File: config.mk
export PLATFORM = ihp-sg13g2
export DESIGN_NAME = dual_issue_scheduler
export DESIGN_NICKNAME = d
export VERILOG_FILES = /design/src/rtl/dual_issue_scheduler.sv
export SDC_FILE = /design/constraint.sdc
export NUM_CORES = 1
export LEC_CHECK = 0
export BUFFER_PORTS_ARGS = -buffer_cell sg13g2_buf_1
export CAP_MARGIN = 10
export CORE_UTILIZATION = 40
export CTS_CLUSTER_SIZE = 4
export DETAILED_ROUTE_END_ITERATION = 10
export SYNTH_ARGS = -nofsm -noshare
export SYNTH_HDL_FRONTEND = slang
export SYNTH_SLANG_ARGS = --single-unit
File: constraint.sdc
create_clock -name clk -period 3.3 [get_ports clk]
set_clock_uncertainty 0.15 [all_clocks]
set_input_delay 0.99 -clock clk [delete_from_list [all_inputs] [get_ports clk]]
set_output_delay 0.99 -clock clk [all_outputs]
set_load 0.05 [all_outputs]
File: src/rtl/dual_issue_scheduler.sv
// Dual-issue scheduler between the 2-wide fetch stage and the decode/issue backend.
// Each fetched pair either issues together or is split over two cycles.
// A pair is split when slot 1 depends on slot 0, when both access memory, or when
// slot 0 is a control transfer. Backend backpressure, branch flushes and a
// split-event counter are handled here as well.
module dual_issue_scheduler #(
  parameter int XLEN = 64,
  parameter int ILEN = 32
) (
  input  logic            clk,
  input  logic            reset_n,
  input  logic            fetch_valid,
  input  logic [XLEN-1:0] fetch_pc,
  input  logic [ILEN-1:0] fetch_instr1,
  input  logic [ILEN-1:0] fetch_instr2,
  input  logic            flush,
  input  logic            issue_ready,
  output logic            fetch_stall,
  output logic            issue0_valid,
  output logic            issue1_valid,
  output logic [ILEN-1:0] issue0_instr,
  output logic [ILEN-1:0] issue1_instr,
  output logic [XLEN-1:0] issue0_pc,
  output logic [XLEN-1:0] issue1_pc,
  output logic [31:0]     split_count
);

  localparam logic [6:0] OPC_OP        = 7'b0110011;
  localparam logic [6:0] OPC_OP_IMM    = 7'b0010011;
  localparam logic [6:0] OPC_LOAD      = 7'b0000011;
  localparam logic [6:0] OPC_STORE     = 7'b0100011;
  localparam logic [6:0] OPC_BRANCH    = 7'b1100011;
  localparam logic [6:0] OPC_LUI       = 7'b0110111;
  localparam logic [6:0] OPC_AUIPC     = 7'b0010111;
  localparam logic [6:0] OPC_JAL       = 7'b1101111;
  localparam logic [6:0] OPC_JALR      = 7'b1100111;
  localparam logic [6:0] OPC_OP_32     = 7'b0111011;
  localparam logic [6:0] OPC_OP_IMM_32 = 7'b0011011;

  typedef enum logic {NORMAL, SECOND} state_t;

  state_t          state;
  logic [ILEN-1:0] hold_instr;
  logic [XLEN-1:0] hold_pc;

  logic [6:0] op1, op2;
  logic [4:0] rd1, rd2, rs1_2, rs2_2;
  logic       bubble1, bubble2;
  logic       raw_hazard, waw_hazard, mem_hazard, ctrl_hazard;
  logic       need_split;

  function automatic logic writes_rd(input logic [6:0] op);
    return (op == OPC_OP) || (op == OPC_OP_IMM) || (op == OPC_LOAD) ||
           (op == OPC_LUI) || (op == OPC_AUIPC) || (op == OPC_JAL) ||
           (op == OPC_JALR) || (op == OPC_OP_32) || (op == OPC_OP_IMM_32);
  endfunction

  function automatic logic reads_rs1(input logic [6:0] op);
    return !((op == OPC_LUI) || (op == OPC_AUIPC) || (op == OPC_JAL));
  endfunction

  function automatic logic reads_rs2(input logic [6:0] op);
    return (op == OPC_OP) || (op == OPC_OP_32) || (op == OPC_STORE) || (op == OPC_BRANCH);
  endfunction

  function automatic logic is_mem(input logic [6:0] op);
    return (op == OPC_LOAD) || (op == OPC_STORE);
  endfunction

  function automatic logic is_ctrl(input logic [6:0] op);
    return (op == OPC_BRANCH) || (op == OPC_JAL) || (op == OPC_JALR);
  endfunction

  // Decode both fetched slots and decide whether the pair has to be split.
  always_comb begin
    op1         = fetch_instr1[6:0];
    op2         = fetch_instr2[6:0];
    rd1         = fetch_instr1[11:7];
    rd2         = fetch_instr2[11:7];
    rs1_2       = fetch_instr2[19:15];
    rs2_2       = fetch_instr2[24:20];
    bubble1     = (fetch_instr1 == '0);
    bubble2     = (fetch_instr2 == '0);
    raw_hazard  = writes_rd(op1) && (rd1 != 5'd0) &&
                  ((reads_rs1(op2) && (rs1_2 == rd1)) || (reads_rs2(op2) && (rs2_2 == rd1)));
    waw_hazard  = writes_rd(op1) && writes_rd(op2) && (rd1 != 5'd0) && (rd2 == rd1);
    mem_hazard  = is_mem(op1) && is_mem(op2);
    ctrl_hazard = is_ctrl(op1);
    need_split  = !bubble1 && !bubble2 &&
                  (raw_hazard || waw_hazard || mem_hazard || ctrl_hazard);
  end

  // Fetch holds its PC on backpressure or while the first half of a split issues;
  // a flush redirects fetch, so it never stalls in that cycle.
  always_comb begin
    fetch_stall = 1'b0;
    if (!reset_n) begin
      fetch_stall = 1'b0;
    end else if (flush) begin
      fetch_stall = 1'b0;
    end else if (!issue_ready) begin
      fetch_stall = 1'b1;
    end else if ((state == NORMAL) && fetch_valid && need_split) begin
      fetch_stall = 1'b1;
    end
  end

  // Issue FSM: pair or split issue, hold-register management and split counting.
  always_ff @(posedge clk or negedge reset_n) begin
    if (!reset_n) begin
      state        <= NORMAL;
      hold_instr   <= '0;
      hold_pc      <= '0;
      issue0_valid <= 1'b0;
      issue1_valid <= 1'b0;
      issue0_instr <= '0;
      issue1_instr <= '0;
      issue0_pc    <= '0;
      issue1_pc    <= '0;
      split_count  <= '0;
    end else if (flush) begin
      state        <= NORMAL;
      hold_instr   <= '0;
      hold_pc      <= '0;
      issue0_valid <= 1'b0;
      issue1_valid <= 1'b0;
    end else if (issue_ready) begin
      if (state == SECOND) begin
        issue0_valid <= 1'b1;
        issue0_instr <= hold_instr;
        issue0_pc    <= hold_pc;
        issue1_valid <= 1'b0;
        state        <= NORMAL;
      end else if (fetch_valid) begin
        issue0_valid <= !bubble1;
        issue0_instr <= fetch_instr1;
        issue0_pc    <= fetch_pc;
        if (need_split) begin
          issue1_valid <= 1'b0;
          hold_instr   <= fetch_instr2;
          hold_pc      <= fetch_pc + XLEN'(4);
          split_count  <= split_count + 32'd1;
          state        <= SECOND;
        end else begin
          issue1_valid <= !bubble2;
          issue1_instr <= fetch_instr2;
          issue1_pc    <= fetch_pc + XLEN'(4);
        end
      end else begin
        issue0_valid <= 1'b0;
        issue1_valid <= 1'b0;
      end
    end
  end

endmodule
==> metrics, run 1 <==
syn_nets=~1,700; launching instance or port of the critical path=fetch_instr2[4]; number of fill cells=around 3,700; RSZ-0062 raised after global routing=true; fraction of final layout cells with drive strength greater than 1=6.87%; Metal4 Routed Length=1610 µm; transition time at the pin with the least slew margin=476 ps; number of iterations in the first detailed-routing pass=5; remaining routing DRC violations=0; Via-to-Cell Ratio=6.20; routed via count=13,600; crit path DAT=about 2300 ps; worst setup slack for register-to-register paths=920 ps; CTS Hold Bufs=0; CP most frequent cell=sg13g2_buf_8; violation count after the first detailed-routing iteration=740; pin count of the biggest net entering global routing=17; final slew viol count=0; result of the run=finished with violations; fin util=53.9%; DR WL/cell=32.2 µm; total instance count after detailed placement=2,065; # Max-Cap Violations=0; endpoint of the most critical setup path=fetch_stall; number of input and output port buffers inserted=359; Die Span X=301 µm; netlist area before placement=28,200 µm²; final-stage net count=roughly 2,300; Worst path depth=11; slowest stage delay, CP=220 ps; count of yosys warnings during synthesis=1; first-pass GRT wire length=105,000 µm; final worst path period need=3450 ps; number of register bits inferred by synthesis=323; Die Y=301 µm; Slew headroom=81.0%; maximum clock frequency=around 0.29 GHz; I/O Pins=360; Fin. Hold Viols=0; cell with the largest stage delay on the worst path=sg13g2_a221oi_1; Worst Path Class, Setup=in -> out; destination of the worst register-to-register timing path=split_count[10]; WL Metal2=38,500 µm; setup violators final=1; CTS tree=done; static power due to leakage=2270 nW; maximum fanout along the worst path=4; violations in the final reports=fanout limit, setup timing; Distinct cells, synth=30; critical path startpoint category=primary input; Hold Path Class=reg -> reg; site row count=69; setup slack after layout=-150 ps; residual overflow from global routing=0; Area Overhead vs Synth=31.9%; number of cells produced by synthesis=1,569; initial antenna violation count=0; routed length on Metal3=30,300 µm; Pwr per Cell Area=379 nW/µm²; R2R Path Start=state; type of element capturing the critical path=output pin; Mean Syn Cell Area=around 18 µm²; Die ar.=90,400 µm²; part of the Yosys area used for sequential elements=56.0%; # diodes=0; HPWL after detailed placement=~55,000 µm; cell family contributing the most delay on the critical path=simple AND/OR/NAND/NOR gates; number of sinks handled by clock tree synthesis=323; Antenna Violating Nets Remaining=0; final cell count without fillers=2,184; count of buffering cells on the critical path with inverters included=4; Period Utilization, post-route=105%; starting density of the core=40.9%; cell count of the worst reg-to-reg path=11; clock root buffer=sg13g2_buf_8; pins over their fanout limit=1; tap cell count=0; highest ir drop seen on vdd=14.8 mV; required time of the critical path=2160 ps; htree depth=4; clock slew at reported path FFs=20 ps; via count of the first global-routing pass=~14,000; area inside the core boundary=69,100 µm²; maximum root-to-sink buffer count=3; Final GP Congestion=0.565; later-pin clock latency in the skew report=410 ps; Routed WL=70,400 µm; number of buffers inserted during clock tree synthesis=98; overall fraction of global-route tracks in use=9.98%; critical-path cell list=buf_16 > buf_8 > nor4_2 > nand3_1 > o21ai_1 > a22oi_1 > a221oi_1 > buf_2 > nor2_2 > nor3_2 > buf_8
cell usage in the layout, fill, tap and decap left out, types with 28 or more instances in the layout:
| cell type | instances |
|---|---|
| sg13g2_nand2_1 | 118 |
| sg13g2_buf_1 | 598 |
| sg13g2_nand2b_1 | 93 |
| sg13g2_nor2_1 | 113 |
| sg13g2_nand3_1 | 38 |
| sg13g2_xor2_1 | 28 |
| sg13g2_mux2_1 | 103 |
| sg13g2_dfrbpq_1 | 323 |
| sg13g2_xnor2_1 | 81 |
| sg13g2_buf_16 | 114 |
| sg13g2_nor2b_1 | 86 |
| sg13g2_nand4_1 | 46 |
| sg13g2_a21oi_1 | 280 |
what timing repair did:
| action | in CTS | in global routing |
|---|---|---|
| pin swaps | 11 | 8 |
| resized for setup | 11 | 7 |
| setup endpoints to repair | 1 | 1 |
| setup buffers | 2 | 3 |
stage by stage:
step	setup TNS (ps)	hold slack (ps)	area, µm²	power (W)	setup slack (ps)
after detailed placement	-1730	131	31900	0.00754	-220
after CTS	-179	136	37100	0.0142	-179
final	-150	133	37200	0.0141	-150
after global placement	-723	124	31900	0.00752	-212
after global routing	-291	150	37200	0.0145	-291
after floorplan	-30.2	129	28400	0.00697	-30.2
cell usage after synthesis:
| cell | number | share of area (%) |
|---|---|---|
| sg13g2_a21o_1 | 7 | 0.31 |
| sg13g2_a21oi_1 | 280 | 9.0 |
| sg13g2_a221oi_1 | 2 | 0.10 |
| sg13g2_a22oi_1 | 2 | 0.077 |
| sg13g2_and2_1 | 22 | 0.71 |
| sg13g2_and3_1 | 11 | 0.49 |
| sg13g2_and4_1 | 9 | 0.46 |
| sg13g2_buf_1 | 112 | 2.9 |
| sg13g2_buf_2 | 11 | 0.35 |
| sg13g2_buf_4 | 1 | 0.051 |
| sg13g2_dfrbpq_1 | 323 | 56 |
| sg13g2_inv_1 | 24 | 0.46 |
| sg13g2_mux2_1 | 103 | 6.6 |
| sg13g2_nand2_1 | 118 | 3.0 |
| sg13g2_nand2b_1 | 93 | 3.0 |
| sg13g2_nand3_1 | 38 | 1.2 |
| sg13g2_nand3b_1 | 1 | 0.045 |
| sg13g2_nand4_1 | 46 | 1.8 |
| sg13g2_nor2_1 | 114 | 2.9 |
| sg13g2_nor2b_1 | 86 | 2.8 |
| sg13g2_nor3_1 | 22 | 0.71 |
| sg13g2_nor3_2 | 1 | 0.058 |
| sg13g2_nor4_1 | 22 | 0.85 |
| sg13g2_nor4_2 | 1 | 0.077 |
| sg13g2_o21ai_1 | 8 | 0.26 |
| sg13g2_or2_1 | 1 | 0.032 |
| sg13g2_or3_1 | 1 | 0.045 |
| sg13g2_or4_1 | 1 | 0.051 |
| sg13g2_xnor2_1 | 81 | 4.2 |
| sg13g2_xor2_1 | 28 | 1.4 |
flip-flops by register name (all words and copies together) (netlist names):
| name | cells |
|---|---|
| issue0_instr | 32 |
| state | 1 |
| issue1_valid | 1 |
| issue0_valid | 1 |
| issue1_instr | 32 |
| issue1_pc | 64 |
| split_count | 32 |
| hold_pc | 64 |
| issue0_pc | 64 |
| hold_instr | 32 |
how the worst min path moves through the flow:
stage | startpoint | to | slack (ps) | depth (start not counted)
after detailed placement | split_count[9] | split_count[9] | 130 | 1
after global routing | split_count[19] | split_count[19] | 150 | 1
after CTS | split_count[9] | split_count[9] | 140 | 1
after global placement | split_count[31] | split_count[31] | 120 | 1
final | split_count[9] | split_count[9] | 130 | 1
after floorplan | hold_pc[46] | hold_pc[46] | 130 | 2
power breakdown:
part	internal, W	switching (W)
Combinational	0.000414	0.00115
Clock	0.00492	0.00169
Sequential	0.00578	0.000164
worst register-to-register path, delay by kind of cell, from the launching register on:
| family | cells | stage delay, ps |
|---|---|---|
| AOI/OAI and AO/OA | 1 | 150 |
| xor gates and xnor gates | 1 | 120 |
| buffers and inverters | 6 | 980 |
| DFF | 1 | 250 |
| and+or+nand+nor | 3 | 620 |
routing by layer:
| layer | vias up | track usage, % | share of wire [%] |
|---|---|---|---|
| Metal1 | 6816 | - | - |
| Metal2 | 6457 | 25.3 | 55 |
| Metal3 | 278 | 15.6 | 43 |
| Metal4 | 0 | 0 | 2.3 |
| Metal5 | - | 0 | 0 |
layout make-up:
type,instances,area [µm²],area share [%]
inverter,24,131,0.351
timing repair buffer,625,4750,12.8
multi-input combinational,1098,11400,30.7
clock inverter,1,5.44,0.0146
clock buffer,113,5100,13.7
sequential,323,15800,42.5
cell families (layout without fill, tap and decap cells):
group                     Yosys count  after routing  synth area share, %
buffers and inverters             148            763                 3.75
muxes                             103            103                 6.62
AOI/OAI and AO/OA                 299            299                 9.75
and+or+nand+nor                   587            587                 18.2
xor gates and xnor gates          109            109                 5.60
DFF                               323            323                 56.0
(Power assumes the default switching activity.)
==> run 2, diff against run 1 <==
Settings changed: REMOVE_ABC_BUFFERS from default to 1.
==> metrics, run 2 (same netlist as run 1, synthesis figures left out) <==
routed via count=13,400 (-1.1%); Die ar.=90,400 µm² (unchanged); pins over their fanout limit=1 (unchanged); final slew viol count=0 (unchanged); Hold Path Class=reg -> reg; maximum fanout along the worst path=3 (-1); setup violators final=1 (unchanged); type of element capturing the critical path=output pin; RSZ-0062 raised after global routing=true; setup tns final=-8.53 ps (+141 ps); via count of the first global-routing pass=14,200 (+1.3%); Final GP Congestion=0.561 (-0.85%); number of buffers inserted during clock tree synthesis=98 (unchanged); area inside the core boundary=69,100 µm² (unchanged); site row count=69 (unchanged); first-pass GRT wire length=105,000 µm (+0.76%); initial antenna violation count=0 (unchanged); Pwr per Cell Area=378 nW/µm² (-0.26%); maximum root-to-sink buffer count=3 (unchanged); tap cell count=0 (unchanged); I/O Pins=360 (unchanged); number of sinks handled by clock tree synthesis=323 (unchanged); Die Span X=301 µm (unchanged); commonest cells after routing, fill and taps aside=585 x sg13g2_buf_1, 323 x sg13g2_dfrbpq_1, 280 x sg13g2_a21oi_1, 117 x sg13g2_nand2_1, 115 x sg13g2_buf_16; Area Overhead vs Synth=32.4%; transition time at the pin with the least slew margin=423 ps (-53.4 ps); static power due to leakage=2270 nW (+0.12%); remaining routing DRC violations=0 (unchanged); critical path startpoint category=primary input; highest ir drop seen on vdd=5.56 mV (-62%); fraction of final layout cells with drive strength greater than 1=7.79% (+0.92 points); setup slack after layout=-8.53 ps (+141 ps); pin count of the biggest net entering global routing=17 (unchanged); required time of the critical path=2160 ps (about the same); Die Y=301 µm (unchanged); starting density of the core=40.9% (unchanged); commonest non-fill, non-tap cell in the layout=sg13g2_buf_1; Worst Path Class, Setup=in -> out; residual overflow from global routing=0 (unchanged); final-stage net count=2,301 (-0.087%); clock root buffer=sg13g2_buf_8; DR WL/cell=32.4 µm (+0.62%); # diodes=0 (unchanged); crit path DAT=2170 ps (-140 ps); Routed WL=70,800 µm (+0.53%); maximum clock frequency=0.302 GHz (+4.3%); violations in the final reports=fanout limit, setup timing; Via-to-Cell Ratio=6.14 (-1.0%); Period Utilization, post-route=100% (-4.3 points); worst slack at placement=-118 ps (+103 ps); largest registers ranked by flip-flop count=hold_pc (64), issue0_pc (64), issue1_pc (64); clock slew at reported path FFs=20 ps (about the same); Slew headroom=83.1% (+2.1 points); HPWL after detailed placement=55,800 µm (+0.94%); later-pin clock latency in the skew report=410 ps (about the same); Antenna Violating Nets Remaining=0 (unchanged); violation count after the first detailed-routing iteration=727 (-1.8%); CTS Hold Bufs=0 (unchanged); total instance count after detailed placement=2,060 (-0.24%); final cell count without fillers=2,182 (-0.092%); result of the run=finished with violations; CTS tree=done; number of input and output port buffers inserted=359 (unchanged); worst hold slack after final layout=131 ps (-1.94 ps); number of iterations in the first detailed-routing pass=5 (unchanged); htree depth=4 (unchanged); final worst path period need=3310 ps (-141 ps); # Max-Cap Violations=0 (unchanged); Fin. Hold Viols=0 (unchanged); overall fraction of global-route tracks in use=10.1% (+0.068 points)
run 2: cell count changes in the layout (fill, tap and decap cells not counted), sizes merged:
cell  previous run  this run
buf            738       736
run 2: path summary, 6_finish.rpt:
kind | startpoint | endpoint | slack (ps) | depth (start not counted)
worst max register to register | state | split_count[27] | 1090 | 11
max in group asynchronous | reset_n | issue0_instr[0] | 830 | 6
min in group asynchronous | reset_n | hold_pc[35] | 1030 | 2
worst min-delay path | split_count[31] | split_count[31] | 130 | 1
worst min register to register | split_count[31] | split_count[31] | 130 | 1
worst max-delay path | fetch_instr2[6] | fetch_stall | -9 | 12
run 2: routing by layer:
| metal | up-vias | wire length [µm] | GRT usage, % |
|---|---|---|---|
| Metal5 | - | 0 | 0 |
| Metal4 | 0 | 1130 | 0.184 |
| Metal3 | 171 | 34500 | 17.4 |
| Metal2 | 6410 | 35200 | 23.1 |
| Metal1 | 6822 | - | - |
run 2: area by class of cell:
class                   count  area (µm²)
fillers                  3685       31700
flip-flops and latches    323       15800
multi-input cells        1098       11500
clock buffers             113        5100
repair buffers            623        4830
inverters                  24         132
clock inverters             1        5.44
run 2: where the power goes:
| group | internal [W] | total, W | switching (W) |
|---|---|---|---|
| Clock | 0.00492 | 0.00663 | 0.00171 |
| Combinational | 0.000419 | 0.00157 | 0.00115 |
| Sequential | 0.00578 | 0.00594 | 0.000163 |
| Total | 0.0111 | 0.0141 | 0.00302 |
run 2: worst max-delay path: stages:
cell and delay, ps:
sg13g2_buf_16 60, sg13g2_nor4_2 160, sg13g2_buf_1 120, sg13g2_nand4_1 130, sg13g2_buf_2 130, sg13g2_nor2_2 60, sg13g2_or2_1 120, sg13g2_a221oi_1 50
sg13g2_buf_2 110, sg13g2_nor2_2 80, sg13g2_nor3_2 60, sg13g2_buf_8 110
run 2: per-stage QoR:
step | util, % | cell area [µm²] | power (W)
floorplan | - | 27300 | 0.00701
global placement | 46.1 | 31900 | 0.00751
detailed placement | 46.1 | 31900 | 0.00752
CTS | 53.6 | 37000 | 0.0142
global route | 54.1 | 37400 | 0.0145
finish | 54.1 | 37400 | 0.0141
run 2: timing repair:
action / 4_1_cts / 5_1_grt
cloned: 0 / 0
endpoints found under the setup margin: 1 / 1
setup buffers: 2 / 7
pin swaps: 4 / 21
hold endpoints to repair: 0 / 0
resized for setup: 7 / 37
==> run 3, diff against run 2 <==
Settings changed: CELL_PAD_IN_SITES_DETAIL_PLACEMENT from default to 0, CELL_PAD_IN_SITES_GLOBAL_PLACEMENT from default to 1, PLACE_DENSITY_LB_ADDON from default to 0.1.
==> metrics, run 3 (same netlist as run 1, synthesis figures left out) <==
final cell count without fillers=2,202 (+0.92%); remaining routing DRC violations=0 (unchanged); setup slack after layout=-99.9 ps (-91.4 ps); slowest stage delay, CP=220 ps (+60 ps); largest registers ranked by flip-flop count=hold_pc (64), issue0_pc (64), issue1_pc (64); clock slew at reported path FFs=20 ps (about the same); via count of the first global-routing pass=14,300 (+0.61%); total instance count after detailed placement=2,080 (+0.97%); net switching fraction of the power=21.2% (-0.14 points); RSZ-0062 raised after global routing=true; cell with the largest stage delay on the worst path=sg13g2_nand4_1; transition time at the pin with the least slew margin=318 ps (-105 ps); routed via count=13,100 (-2.0%); maximum root-to-sink buffer count=3 (unchanged); Cell Int Power=0.0111 W (about the same); overall fraction of global-route tracks in use=10.1% (+0.082 points); crit path DAT=2260 ps (+90 ps); # diodes=0 (unchanged); critical path startpoint category=primary input; Pwr per Cell Area=376 nW/µm² (-0.59%); CTS tree=done; commonest cells after routing, fill and taps aside=602 x sg13g2_buf_1, 323 x sg13g2_dfrbpq_1, 279 x sg13g2_a21oi_1, 117 x sg13g2_nand2_1, 115 x sg13g2_buf_16; highest ir drop seen on vdd=5.21 mV (-6.3%); Worst Path Class, Setup=in -> out; type of element capturing the critical path=output pin; Fin. Hold Viols=0 (unchanged); starting density of the core=40.9% (unchanged); Period Utilization, post-route=103% (+2.8 points); Die Span X=301 µm (unchanged); number of buffers inserted during clock tree synthesis=98 (unchanged); final worst path period need=3400 ps (+91.4 ps); Hold Path Class=reg -> reg; DR WL/cell=32.0 µm (-1.5%); Slew headroom=87.3% (+4.2 points); commonest non-fill, non-tap cell in the layout=sg13g2_buf_1; # Max-Cap Violations=0 (unchanged); clock root buffer=sg13g2_buf_8; static power due to leakage=2240 nW (-1.3%); setup tns final=-99.9 ps (-91.4 ps); Via-to-Cell Ratio=5.96 (-2.9%); Switch Pwr=0.00300 W (-0.79%); Die Y=301 µm (unchanged); result of the run=finished with violations; cell family contributing the most delay on the critical path=simple AND/OR/NAND/NOR gates; maximum fanout along the worst path=2 (-1); Routed WL=70,400 µm (-0.59%); Final GP Congestion=0.562 (+0.18%); pin count of the biggest net entering global routing=17 (unchanged); first-pass GRT wire length=105,000 µm (about the same); share of power burned in combinational logic=11.1% (about the same); initial antenna violation count=0 (unchanged); Antenna Violating Nets Remaining=0 (unchanged); number of iterations in the first detailed-routing pass=4 (-1); count of buffering cells on the critical path with inverters included=4 (-1); area inside the core boundary=69,100 µm² (unchanged); tap cell count=0 (unchanged); number of input and output port buffers inserted=359 (unchanged); maximum clock frequency=0.294 GHz (-2.7%); Die ar.=90,400 µm² (unchanged); htree depth=4 (unchanged); CP most frequent cell=sg13g2_buf_8; setup violators final=1 (unchanged); Area Overhead vs Synth=33.0%; CTS Hold Bufs=0 (unchanged); fin util=54.3% (+0.26 points); final slew viol count=0 (unchanged); sequential fraction of design power=42.1% (about the same); critical-path cell list=buf_8 > buf_8 > nand2_2 > nand4_1 > nor4_2 > a21oi_1 > a221oi_1 > buf_2 > nor2_2 > nor3_2 > buf_8; final-stage net count=2,321 (+0.87%); number of sinks handled by clock tree synthesis=323 (unchanged); fraction of final layout cells with drive strength greater than 1=7.72% (-0.071 points); HPWL after detailed placement=55,800 µm (about the same); residual overflow from global routing=0 (unchanged); clock power share=46.9% (about the same); later-pin clock latency in the skew report=410 ps (about the same); pins over their fanout limit=1 (unchanged); violation count after the first detailed-routing iteration=728 (+0.14%); required time of the critical path=2160 ps (about the same); I/O Pins=360 (unchanged); site row count=69 (unchanged); violations in the final reports=fanout limit, setup timing
==> run 3: path summary, 6_finish.rpt <==
kind                                 startpoint          endpoint  slack (ps)  depth (start not counted)
min in group asynchronous               reset_n     issue0_pc[28]         840                          2
worst min-delay path            split_count[31]   split_count[31]         120                          1
max in group asynchronous               reset_n  issue0_instr[26]         930                          7
worst min register to register  split_count[31]   split_count[31]         120                          1
worst max register to register            state       hold_pc[30]         960                         11
worst max-delay path            fetch_instr2[6]       fetch_stall        -100                         11
==> run 3: area by class of cell <==
type                            count  area [µm²]
Fill cell                        3789       31600
Sequential cell                   323       15800
Multi-Input combinational cell   1098       11400
Clock buffer                      113        5100
Timing Repair Buffer              643        5040
Inverter                           24         136
Clock inverter                      1        5.44
==> run 3: worst register-to-register path, stage by stage, from the launching register on <==
cell             delay, ps
sg13g2_dfrbpq_1        230
sg13g2_nand3b_1        230
sg13g2_or2_1           160
sg13g2_a221oi_1        140
sg13g2_buf_2           150
sg13g2_buf_1           190
sg13g2_buf_1           230
sg13g2_buf_1           190
sg13g2_buf_1           190
sg13g2_buf_1           180
sg13g2_nand2b_1        110
sg13g2_a21oi_1          60
==> run 3: power groups by stage <==
stage | Combinational, W | Clock [W] | Sequential (W)
after floorplan | 0.000383 | 0 | 0.00662
after CTS | 0.00157 | 0.00666 | 0.00595
final | 0.00156 | 0.00662 | 0.00594
after detailed placement | 0.00155 | 0 | 0.00598
after global placement | 0.00155 | 0 | 0.00597
after global routing | 0.00167 | 0.00684 | 0.00598
==> run 3: stage by stage <==
step	power (W)	cell area (µm²)	hold slack (ps)	worst slack, ps
floorplan	0.00701	27300	123	-5640
global placement	0.00753	32000	122	-262
detailed placement	0.00753	32000	125	-296
CTS	0.0142	37300	130	-148
global route	0.0145	37600	146	-221
finish	0.0141	37600	124	-99.9
==> run 3: per-layer routing <==
metal / track usage [%] / vias to the layer above / routed length [µm]
Metal4: 0.0565 / 0 / 757
Metal3: 17.2 / 115 / 33500
Metal1: - / 6876 / -
Metal2: 23.8 / 6138 / 36100
Metal5: 0 / - / 0
==> run 3: repair_timing <==
item,CTS,global route
endpoints found under the setup margin,1,1
setup buffers,4,4
pin swaps,6,18
resized for setup,13,39
